### src/rtl/rst_pkg.sv
// Shared definitions for the register-reset sequencer: command codes,
// FSM state encoding and register index names.
package rst_pkg;

    localparam int RST_NONE = 0;

    localparam int IDX_ART  = 0;
    localparam int IDX_ARG  = 1;
    localparam int IDX_AWT  = 2;
    localparam int IDX_AWG  = 3;
    localparam int IDX_MDAR = 4;

    typedef enum logic [1:0] {
        IDLE,
        PULSE,
        NEXT,
        FIN
    } rst_state_t;

    function automatic int rst_all_par(input int n_reg);
        return n_reg + 1;
    endfunction

    function automatic int rst_all_seq(input int n_reg);
        return n_reg + 2;
    endfunction

endpackage

### src/rtl/rst_code_decode.sv
// Combinational command decoder: turns a select code into the initial
// strobe mask plus sequential / illegal / active flags.
module rst_code_decode
    import rst_pkg::*;
#(
    parameter int N_REG = 5,
    parameter int SEL_W = 3
) (
    input  logic [SEL_W-1:0] sel,
    output logic [N_REG-1:0] mask,
    output logic             seq,
    output logic             illegal,
    output logic             go
);

    int unsigned code;

    assign code = 32'(sel);

    always_comb begin
        mask    = '0;
        seq     = 1'b0;
        illegal = 1'b0;
        go      = 1'b0;
        if (code == RST_NONE) begin
            go = 1'b0;
        end else if (code <= N_REG) begin
            for (int i = 0; i < N_REG; i++) begin
                if (code == i + 1) mask[i] = 1'b1;
            end
            go = 1'b1;
        end else if (code == rst_all_par(N_REG)) begin
            mask = '1;
            go   = 1'b1;
        end else if (code == rst_all_seq(N_REG)) begin
            // sequential mode starts at register 0 and walks left
            mask = {{(N_REG-1){1'b0}}, 1'b1};
            seq  = 1'b1;
            go   = 1'b1;
        end else begin
            illegal = 1'b1;
        end
    end

endmodule

### src/rtl/rst_sequencer.sv
// Register-reset sequencer: accepts a reset command and drives registered,
// non-overlapping clear strobes with busy/done/err handshaking.
module rst_sequencer
    import rst_pkg::*;
#(
    parameter int N_REG     = 5,
    parameter int PULSE_LEN = 1,
    parameter int SEL_W     = 3
) (
    input  logic             clk,
    input  logic             rst_n,
    input  logic             start,
    input  logic [SEL_W-1:0] sel,
    output logic [N_REG-1:0] clr,
    output logic             busy,
    output logic             done,
    output logic             err
);

    localparam int CNT_W = $clog2(PULSE_LEN + 1);
    localparam int IDX_W = $clog2(N_REG + 1);

    logic [N_REG-1:0] dec_mask;
    logic             dec_seq;
    logic             dec_illegal;
    logic             dec_go;

    rst_state_t       state;
    logic [CNT_W-1:0] cnt;
    logic [IDX_W-1:0] idx;
    logic [N_REG-1:0] mask_q;
    logic             seq_q;

    rst_code_decode #(
        .N_REG (N_REG),
        .SEL_W (SEL_W)
    ) u_decode (
        .sel     (sel),
        .mask    (dec_mask),
        .seq     (dec_seq),
        .illegal (dec_illegal),
        .go      (dec_go)
    );

    always_ff @(posedge clk) begin
        if (!rst_n) begin
            state  <= IDLE;
            clr    <= '0;
            busy   <= 1'b0;
            done   <= 1'b0;
            err    <= 1'b0;
            cnt    <= '0;
            idx    <= '0;
            mask_q <= '0;
            seq_q  <= 1'b0;
        end else begin
            case (state)
                IDLE: begin
                    if (start) begin
                        mask_q <= dec_mask;
                        seq_q  <= dec_seq;
                        idx    <= '0;
                        cnt    <= CNT_W'(PULSE_LEN);
                        busy   <= 1'b1;
                        if (dec_go) begin
                            clr   <= dec_mask;
                            state <= PULSE;
                        end else begin
                            done  <= 1'b1;
                            err   <= dec_illegal;
                            state <= FIN;
                        end
                    end
                end
                PULSE: begin
                    if (cnt == CNT_W'(1)) begin
                        clr <= '0;
                        if (seq_q && (idx < IDX_W'(N_REG - 1))) begin
                            state <= NEXT;
                        end else begin
                            done  <= 1'b1;
                            state <= FIN;
                        end
                    end else begin
                        cnt <= cnt - 1'b1;
                    end
                end
                NEXT: begin
                    // one dead cycle between strobes, then move to the next register
                    idx    <= idx + 1'b1;
                    mask_q <= mask_q << 1;
                    clr    <= mask_q << 1;
                    cnt    <= CNT_W'(PULSE_LEN);
                    state  <= PULSE;
                end
                FIN: begin
                    done  <= 1'b0;
                    err   <= 1'b0;
                    busy  <= 1'b0;
                    state <= IDLE;
                end
                default: state <= IDLE;
            endcase
        end
    end

endmodule

### config.mk
export PLATFORM = asap7
export DESIGN_NAME = rst_sequencer
export DESIGN_NICKNAME = d
export VERILOG_FILES = /design/src/rtl/rst_pkg.sv /design/src/rtl/rst_code_decode.sv /design/src/rtl/rst_sequencer.sv
export SDC_FILE = /design/constraint.sdc
export NUM_CORES = 1
export LEC_CHECK = 0
export ABC_AREA = 0
export BUFFER_PORTS_ARGS = -buffer_cell BUFx2_ASAP7_75t_R
export CELL_PAD_IN_SITES_DETAIL_PLACEMENT = 0
export CELL_PAD_IN_SITES_GLOBAL_PLACEMENT = 2
export CORE_ASPECT_RATIO = 0.8
export CORE_MARGIN = 1.2
export CORE_UTILIZATION = 30
export CORNER = BC
export DETAILED_ROUTE_END_ITERATION = 10
export GPL_TIMING_DRIVEN = 0
export PLACE_DENSITY = 0.66
export SLEW_MARGIN = 15
export SYNTH_ARGS = -nofsm -noshare
export SYNTH_HDL_FRONTEND = slang
export SYNTH_SLANG_ARGS = --single-unit
### constraint.sdc
# times in ps, capacitances in fF
create_clock -name clk -period 215 [get_ports clk]
set_input_delay 0 -clock clk [delete_from_list [all_inputs] [get_ports clk]]
set_output_delay 0 -clock clk [all_outputs]
set_load 1 [all_outputs]
==> out/qor.txt, run 1 <==
CP arrival: 207 ps
Asr flop ratio synth: 0%
Startpoint Class: flip-flop
GRT overflow: 0
WP data required: 245 ps
Buffers & Inverters on Critical Path: 3
Final Setup Violations: 0
Seq/Total Area, Yosys: 35.4%
Tcrit/Tclk final: 82.7%
Antenna viol nets, final: 0
Slew headroom: 80.6%
Status: finished clean
Setup bufs post-CTS: 0
Delay of the slowest critical-path stage: 52 ps
Final WS setup: 37.3 ps
Hold WC Path Type: in2reg
Setup_tns: 0 ps
First drt pass iteration count: 2
M3 wire len: 121 um
Die ar.: 89.1 um^2
Gr usage total: 3.96%
Post-DP HPWL: 211 um
Maxcap violations: 0
Mapped Cells: 124
RSZ-0062 raised after global routing: no
Max-slew violation count: 0
Largest net degree at the start of global routing: 11
CTS buffer count: 3
Ant. Diodes: 0
Max VDD drop: 3.51 mV
Clk buf depth: 2
Clk root buf: BUFx2
Kind of critical path: reg2reg
Mapped Area: 14.8 um^2
Routed len/inst: 1.46 um
Worst path cell trace: INVx2, AND2x2, BUFx2, OR4x1, AOI21x1, BUFx2
Actual slew at the worst max-slew pin: 62.0 ps
DIE HEIGHT: 8.69 um
Post-CTS Resized: 0
Netlist cell types: 26
Fillcell total: 250
Top-area cell type share of the netlist area: 35.4%
P&R area growth vs syn: 19.8%
Fmax: 5630 MHz
Tmin final: 178 ps
TritonCTS clock tree: done
Share of post-route cells with drive strength above 1: 45.2%
CP endpoint kind: flip-flop
Crit-path max FO: 10
Drt first-iter violations: 21
Vias in the first global route: 1,029
Pre-CTS setup slack: 38.3 ps
Core Box Area: 46.2 um^2
Multi-input gate area: 7.93 um^2
H-tree depth: 1
Row count: 22
FF+latch count, synth: 18
IO Pins: 14
Ys Warns: 1
DRC violations left: 0
Die width: 10.3 um
PD cells: 17,300 nW/um^2
Clk sink count: 18
M4 WL: 16 um
Post-Route WL: 278 um
Worst hold slack: 3.40 ps
Via count: 1,091
Seq. cell area: 5.25 um^2
Vias/cell: 5.74
Initial Utilization: 32.1%
Final hold violation count: 0
Final Wtd Congestion: 0.505
Prevailing post-synth register cell: DFFHQNx1
Clock latency on the worst-skew pair: 34 ps
Worst-path clk slew: 25 ps
Clk_skew: 2.23 ps
Syn nets: 130
Area contributors post-synth: DFFHQNx1, OA211x2, AO21x1
Critical path's top delay family: buffers and inverters
Leakage: 11.3 nW
Synth cell count leaders: DFFHQNx1, INVx1, OA211x2, AO21x1, AND2x2
Final Power: 0.000308 W
Syn_area_per_cell: 0.120 um^2
Hold Buf Count CTS: 7
Max stage delay cell, worst path: DFFHQNx1
First-pass GRT wire length: 460 um
CP dominant cell by count: BUFx2
IO Port Bufs: 10
Yosys top cell by area: DFFHQNx1
Layout net count: 153
Wl on M2: 133 um
-- layer usage --
layer	GRT usage (%)	part of all wire [%]
M5	0.981	2.2
M3	7.21	44
M7	0	0
M2	9.01	48
M6	0	0
M4	2.07	5.8
-- worst paths after layout --
path	from	to	slack (ps)	cells past startpoint
max	state[1]	clr[0]	37	6
min	sel[0]	state[1]	3	4
min reg2reg	done	done	52	2
max reg2reg	state[1]	clr[0]	37	6
-- area by class of cell --
| class | count | area share (%) |
|---|---|---|
| multi-input cells | 78 | 44.7 |
| clock buffers | 4 | 1.89 |
| well taps | 44 | 7.22 |
| tie cells | 1 | 0.246 |
| plain buffers | 8 | 4.27 |
| inverters | 19 | 4.76 |
| flip-flops and latches | 18 | 29.6 |
| repair buffers | 18 | 7.39 |
-- report_power, final --
group          switching (W)  internal, W  total (W)
registers         0.00000524     0.000140   0.000145
logic              0.0000414    0.0000473  0.0000886
clock network      0.0000435    0.0000302  0.0000737
total              0.0000901     0.000217   0.000308
-- flip-flops by register name, indices dropped and copies added, names as in the netlist --
signal	cells
seq_q	1
state	2
mask_q	4
cnt	1
idx	3
clr	5
busy	1
done	1
-- logic make-up after synthesis --
logic type,after synthesis,share of synthesized area [%]
xor gates and xnor gates,2,2.16
buffers and inverters,27,10.8
DFF,18,35.4
and+or+nand+nor,40,25.5
AOI/OAI and AO/OA,36,25.9
other,1,0.295
-- worst register-to-register path, stage by stage (launching register included) --
cell	delay, ps
DFFHQNx1	52
INVx2	21
AND2x2	23
BUFx2	24
OR4x1	31
AOI21x1	9
BUFx2	14
-- placed cells by master, fill, tap and decap left out, types with 3 or more instances in the layout --
master    Yosys  layout
BUFx2         4      25
OR4x1         6       6
DFFHQNx1     18      18
AND3x1        5       5
NAND2x1       7       7
OA21x2        5       5
OA211x2      15      15
AND2x2        8       8
INVx1        18      18
AO21x1       10      10
OR3x1         3       3
NOR2x1        4       4
-- stage by stage --
| step | cells | util [%] | cell area (um^2) |
|---|---|---|---|
| final | 190 | 38.4 | 17.8 |
| after global placement | 178 | 36.5 | 16.8 |
| after global routing | 190 | 38.4 | 17.8 |
| after CTS | 189 | 38.3 | 17.7 |
| after floorplan | 124 | - | 14.8 |
| after detailed placement | 178 | 36.5 | 16.8 |
(Power assumes the default switching activity.)
==> run 2, diff against run 1 <==
==> constraint.sdc (replaced) <==
# times in ps, capacitances in fF
create_clock -name clk -period 180 [get_ports clk]
set_input_delay 0 -clock clk [delete_from_list [all_inputs] [get_ports clk]]
set_output_delay 0 -clock clk [all_outputs]
set_load 1 [all_outputs]
==> run 2 against run 1 <==
Register-to-register slack got worse by 30 ps; routed wire length did not move; sequential cell count did not move; die area did not move; cell count fell by 0.53%; critical path depth fell by 1; largest power group unchanged; worst setup slack got worse by 30 ps; maximum frequency rose by 2.8%; via count rose by 0.37%; clock power rose by 20%; critical path type unchanged; worst hold slack got worse by 1.1 ps.
==> out/qor.txt, run 2 (same netlist as run 1, synthesis figures left out) <==
Internal power: 0.000259 W (+19%)
Kind of critical path: reg2reg
Tmin final: 173 ps (-4.92 ps)
Fmax: 5790 MHz (+2.8%)
Hold WC Path Type: in2reg
Final hold violation count: 0 (unchanged)
Combinational Power Share: 28.7% (about the same)
Reg-to-reg endpoint: seq_q
Vias/cell: 5.79 (+0.90%)
IO Port Bufs: 10 (unchanged)
DRC violations left: 0 (unchanged)
Initial Utilization: 32.1% (unchanged)
Reg-to-Reg Start: state[1]
CP dominant cell by count: BUFx2
Design area: 17.7 um^2 (-0.41%)
Post-Route WL: 278 um (unchanged)
PD cells: 20,800 nW/um^2 (+20%)
Worst Hold Launch: sel[0]
Worst-path clk slew: 25 ps (about the same)
WP data required: 209 ps (-35 ps)
Ant. Diodes: 0 (unchanged)
Largest regs: clr x5, mask_q x4, idx x3
CTS buffer count: 3 (unchanged)
Worst hold slack: 2.34 ps (-1.06 ps)
P&R area growth vs syn: 19.3%
Max VDD drop: 4.19 mV (+19%)
Buffers & Inverters on Critical Path: 2 (-1)
Clock latency on the worst-skew pair: 34 ps (about the same)
Hold path depth: 4 (unchanged)
Commonest non-fill, non-tap cell in the layout: BUFx2
Leakage: 11.2 nW (-0.54%)
Routed len/inst: 1.47 um (+0.53%)
Clk root buf: BUFx2
Via count: 1,095 (+0.37%)
Max reg flops: 5 (unchanged)
Vias in the first global route: 1,029 (unchanged)
Core Box Area: 46.2 um^2 (unchanged)
First-pass GRT wire length: 460 um (unchanged)
Startpoint Class: flip-flop
Max stage delay cell, worst path: DFFHQNx1
Die ar.: 89.1 um^2 (unchanged)
Max-slew violation count: 0 (unchanged)
First drt pass iteration count: 2 (unchanged)
Clk sink count: 18 (unchanged)
TritonCTS clock tree: done
Clk buf depth: 2 (unchanged)
Register share of total power: 47.3% (about the same)
Post-CTS Resized: 0 (unchanged)
Slew headroom: 80.6% (about the same)
Commonest cells after routing, fill and taps aside: BUFx2, INVx1, DFFHQNx1
RSZ-0062 raised after global routing: no
Hold worst-path end: clr[0]
Layout net count: 152 (-0.65%)
GRT overflow: 0 (unchanged)
Critical path's top delay family: simple AND/OR/NAND/NOR gates
Die width: 10.3 um (unchanged)
DIE HEIGHT: 8.69 um (unchanged)
H-tree depth: 1 (unchanged)
Worst path cell trace: BUFx2, AND3x1, AND4x2, BUFx2, OA21x2
Clk pwr share: 24.0% (about the same)
Post-DP Area: 16.8 um^2 (unchanged)
Actual slew at the worst max-slew pin: 62.0 ps (+0.0675 ps)
Drt first-iter violations: 29 (+38%)
Clk_skew: 2.08 ps (-0.146 ps)
Final Setup Violations: 0 (unchanged)
Setup_tns: 0 ps (unchanged)
Delay of the slowest critical-path stage: 52 ps (about the same)
Largest reg by FF count: clr
Crit-path max FO: 10 (unchanged)
Largest net degree at the start of global routing: 11 (unchanged)
Switch share: 29.3% (+0.045 points)
Share of post-route cells with drive strength above 1: 44.8% (-0.38 points)
Row count: 22 (unchanged)
R2R cell count: 5 (-1)
Final Wtd Congestion: 0.505 (unchanged)
IO Pins: 14 (unchanged)
Maxcap violations: 0 (unchanged)
Reg2reg setup slack: 7 ps (-30 ps)
Tcrit/Tclk final: 96.0% (+13 points)
Gr usage total: 3.96% (unchanged)
Sw Pwr: 0.000108 W (+20%)
Post-DP HPWL: 211 um (unchanged)
CP endpoint kind: flip-flop
CP arrival: 202 ps (-5 ps)
Antenna viol nets, final: 0 (unchanged)
Final Power: 0.000367 W (+19%)
Status: finished clean
==> run 2: changes by cell type in the layout (fill, tap and decap cells not counted), sizes merged <==
cell / previous run / this run
BUF: 30 / 29
==> run 2: layout make-up <==
| cell class | instances | area (um^2) |
|---|---|---|
| flip-flops and latches | 18 | 5.25 |
| repair buffers | 17 | 1.24 |
| well taps | 44 | 1.28 |
| clock buffers | 4 | 0.335 |
| fillers | 250 | 28.5 |
| plain buffers | 8 | 0.758 |
| tie cells | 1 | 0.0437 |
| multi-input cells | 78 | 7.93 |
| inverters | 19 | 0.846 |
==> run 2: what timing repair did <==
item,CTS,global route
setup buffers,0,0
hold endpoints to repair,11,1
hold buffers,6,1
==> run 2: power groups by stage <==
stage	clock network [W]	logic, W	registers, W
after detailed placement	0	0.000103	0.000180
after global placement	0	0.000103	0.000179
after floorplan	0	0.0000852	0.000179
after CTS	0.0000911	0.000106	0.000174
final	0.0000882	0.000105	0.000174
after global routing	0.0000970	0.000111	0.000174
==> run 2: worst max-delay path by stage <==
stage,slack [ps],depth (start not counted),end,from
4_1_cts,7,5,seq_q,state[1]
5_1_grt,1,5,clr[2],state[1]
2_1_floorplan,14,5,clr[1],state[1]
6_report,7,5,seq_q,state[1]
3_5_place_dp,3,5,clr[1],state[1]
3_3_place_gp,4,5,clr[3],state[1]
==> run 2: tightest hold or removal path, delay by kind of cell <==
| family | cells | cell delay, ps |
|---|---|---|
| buffers and inverters | 1 | 16 |
| AOI/OAI and AO/OA | 2 | 24 |
| and+or+nand+nor | 1 | 10 |
==> run 2: routing by layer <==
metal | global-route usage (%) | up-vias | share of wire (%) | wire (um)
M7 | 0 | - | 0 | 0
M6 | 0 | 0 | 0 | 0
M5 | 0.981 | 0 | 2.2 | 6
M4 | 2.07 | 9 | 6.1 | 17
M3 | 7.21 | 32 | 43 | 120
M2 | 9.01 | 589 | 48 | 133
M1 | - | 465 | - | -
==> run 2: through the flow <==
stage	std cells	utilization, %	setup WS, ps
floorplan	124	-	13.9
global placement	178	36.5	4.19
detailed placement	178	36.5	3.34
CTS	188	38.1	7.23
global route	189	38.3	1.47
finish	189	38.3	7.22
==> run 3, diff against run 2 <==
--- a/config.mk
+++ b/config.mk
@@ -14,8 +14,7 @@
 export CORE_UTILIZATION = 30
 export CORNER = BC
 export DETAILED_ROUTE_END_ITERATION = 10
-export GPL_TIMING_DRIVEN = 0
-export PLACE_DENSITY = 0.66
+export PLACE_DENSITY = 0.78
 export SLEW_MARGIN = 15
 export SYNTH_ARGS = -nofsm -noshare
 export SYNTH_HDL_FRONTEND = slang
==> run 3 against run 2 <==
Non-clock buffer count down 7; highest routed layer unchanged; via count is 2.1% lower; worst setup slack better by 14 ps; utilization shrank 1.3 points.
==> out/qor.txt, run 3 (same netlist as run 1, synthesis figures left out) <==
Critical path's top delay family: simple AND/OR/NAND/NOR gates
Max reg flops: 5 (unchanged)
WP data required: 209 ps (about the same)
Via count: 1,072 (-2.1%)
Post-Route WL: 272 um (-2.2%)
First-pass GRT wire length: 435 um (-5.4%)
Hold WC Path Type: in2reg
Most crowded layer after global routing: M2
CP arrival: 188 ps (-14 ps)
Largest net degree at the start of global routing: 19 (+8)
Clock latency on the worst-skew pair: 34 ps (about the same)
First drt pass iteration count: 2 (unchanged)
Initial Utilization: 32.1% (unchanged)
Worst path cell trace: BUFx3, AND3x1, AND4x2, BUFx2, OA21x2
Tcrit/Tclk final: 88.4% (-7.6 points)
Layout net count: 145 (-4.6%)
Post-DP HPWL: 196 um (-7.0%)
CP endpoint kind: flip-flop
Fillcell total: 250 (unchanged)
CTS buffer count: 3 (unchanged)
Setup bufs post-CTS: 0 (unchanged)
Vias in the first global route: 961 (-6.6%)
Max VDD drop: 5.30 mV (+27%)
Largest reg by FF count: clr
Worst-path clk slew: 24 ps (about the same)
PD cells: 21,200 nW/um^2 (+2.1%)
Vias/cell: 5.89 (+1.7%)
Final hold violation count: 0 (unchanged)
Post-DP Area: 16.5 um^2 (-2.3%)
RSZ-0062 raised after global routing: no
Setup_tns: 0 ps (unchanged)
P&R area growth vs syn: 15.2%
Routed len/inst: 1.49 um (+1.6%)
Commonest non-fill, non-tap cell in the layout: BUFx2
Buffers & Inverters on Critical Path: 2 (unchanged)
Crit-path max FO: 13 (+3)
Worst path depth: 5 (unchanged)
Drt first-iter violations: 36 (+24%)
Share of post-route cells with drive strength above 1: 42.0% (-2.8 points)
GRT overflow: 0 (unchanged)
Design area: 17.1 um^2 (-3.4%)
Actual slew at the worst max-slew pin: 60.9 ps (-1.19 ps)
Max stage delay cell, worst path: DFFHQNx1
Startpoint Class: flip-flop
Tmin final: 159 ps (-13.6 ps)
Fmax: 6280 MHz (+8.5%)
Max-slew violation count: 0 (unchanged)
Largest regs: clr x5, mask_q x4, idx x3
Antenna viol nets, final: 0 (unchanged)
Die ar.: 89.1 um^2 (unchanged)
DRC violations left: 0 (unchanged)
Clk_skew: 1.87 ps (-0.210 ps)
R2R cell count: 5 (unchanged)
M4 Usage GRT: 1.76% (-0.31 points)
Multi-input gate area: 7.93 um^2 (unchanged)
H-tree depth: 1 (unchanged)
DIE HEIGHT: 8.69 um (unchanged)
Row count: 22 (unchanged)
Ant. Diodes: 0 (unchanged)
Delay of the slowest critical-path stage: 45 ps (-8 ps)
Reg2reg setup slack: 21 ps (+14 ps)
Slew headroom: 81.0% (+0.37 points)
IO Port Bufs: 12 (+2)
Critical Path Source: state[1]
Leakage: 10.8 nW (-3.9%)
Clk sink count: 18 (unchanged)
TritonCTS clock tree: done
IO Pins: 14 (unchanged)
Post-CTS Resized: 0 (unchanged)
Status: finished clean
Die width: 10.3 um (unchanged)
Clk root buf: BUFx2
Crit path capture: seq_q
Hold Buf Count CTS: 4 (-2)
Clk buf depth: 2 (unchanged)
Final Wtd Congestion: 0.479 (-5.1%)
Reg-to-Reg Start: state[1]
M2 GRT Util: 8.76% (-0.25 points)
Worst Hold Launch: start
Final Setup Violations: 0 (unchanged)
Seq. cell area: 5.25 um^2 (unchanged)
Commonest cells after routing, fill and taps aside: BUFx2, INVx1, DFFHQNx1
Kind of critical path: reg2reg
Reg-to-reg endpoint: seq_q
Gr usage total: 3.78% (-0.18 points)
M3 Resource Use GR: 6.90% (-0.31 points)
Maxcap violations: 0 (unchanged)
Core Box Area: 46.2 um^2 (unchanged)
Hold path depth: 3 (-1)
run 3: worst min path at each step:
| stage | end |
|---|---|
| floorplan | clr[0] |
| global placement | state[0] |
| detailed placement | state[0] |
| CTS | state[0] |
| global route | state[0] |
| finish | state[0] |
run 3: cell type report:
class / instances / area share, %
Multi-Input combinational cell: 78 / 46.4
Sequential cell: 18 / 30.7
Timing Repair Buffer: 18 / 8.19
Tap cell: 44 / 7.51
Inverter: 19 / 4.95
Clock buffer: 4 / 1.96
Tie cell: 1 / 0.256
run 3: per-layer routing:
metal	wire length [um]	share of wire [%]	vias to the layer above
M2	127	47	567
M6	0	0	0
M4	15	5.5	7
M5	6	2.2	0
M3	123	45	47
M7	0	0	-
M1	-	-	451
run 3: through the flow:
step                utilization, %  instances  setup WS, ps  total power, W  hold WS [ps]
finish                        37.0        182          20.8        0.000362          1.70
detailed placement            35.6        174          25.1        0.000280          28.9
floorplan                        -        124          13.9        0.000264          2.61
CTS                           37.0        182          20.9        0.000363          1.33
global route                  37.0        182          17.1        0.000373         0.976
global placement              35.6        174          27.8        0.000279          28.6
run 3: report_power, final:
part	total [W]	switching, W	internal [W]
Clock	0.0000873	0.0000512	0.0000360
Sequential	0.000173	0.00000605	0.000167
Combinational	0.000102	0.0000488	0.0000527
Total	0.000362	0.000106	0.000256
run 3: worst reg2reg max path: stages (launching register included):
cell	delay, ps
DFFHQNx1	45
BUFx3	24
AND3x1	32
AND4x2	27
BUFx2	13
OA21x2	14
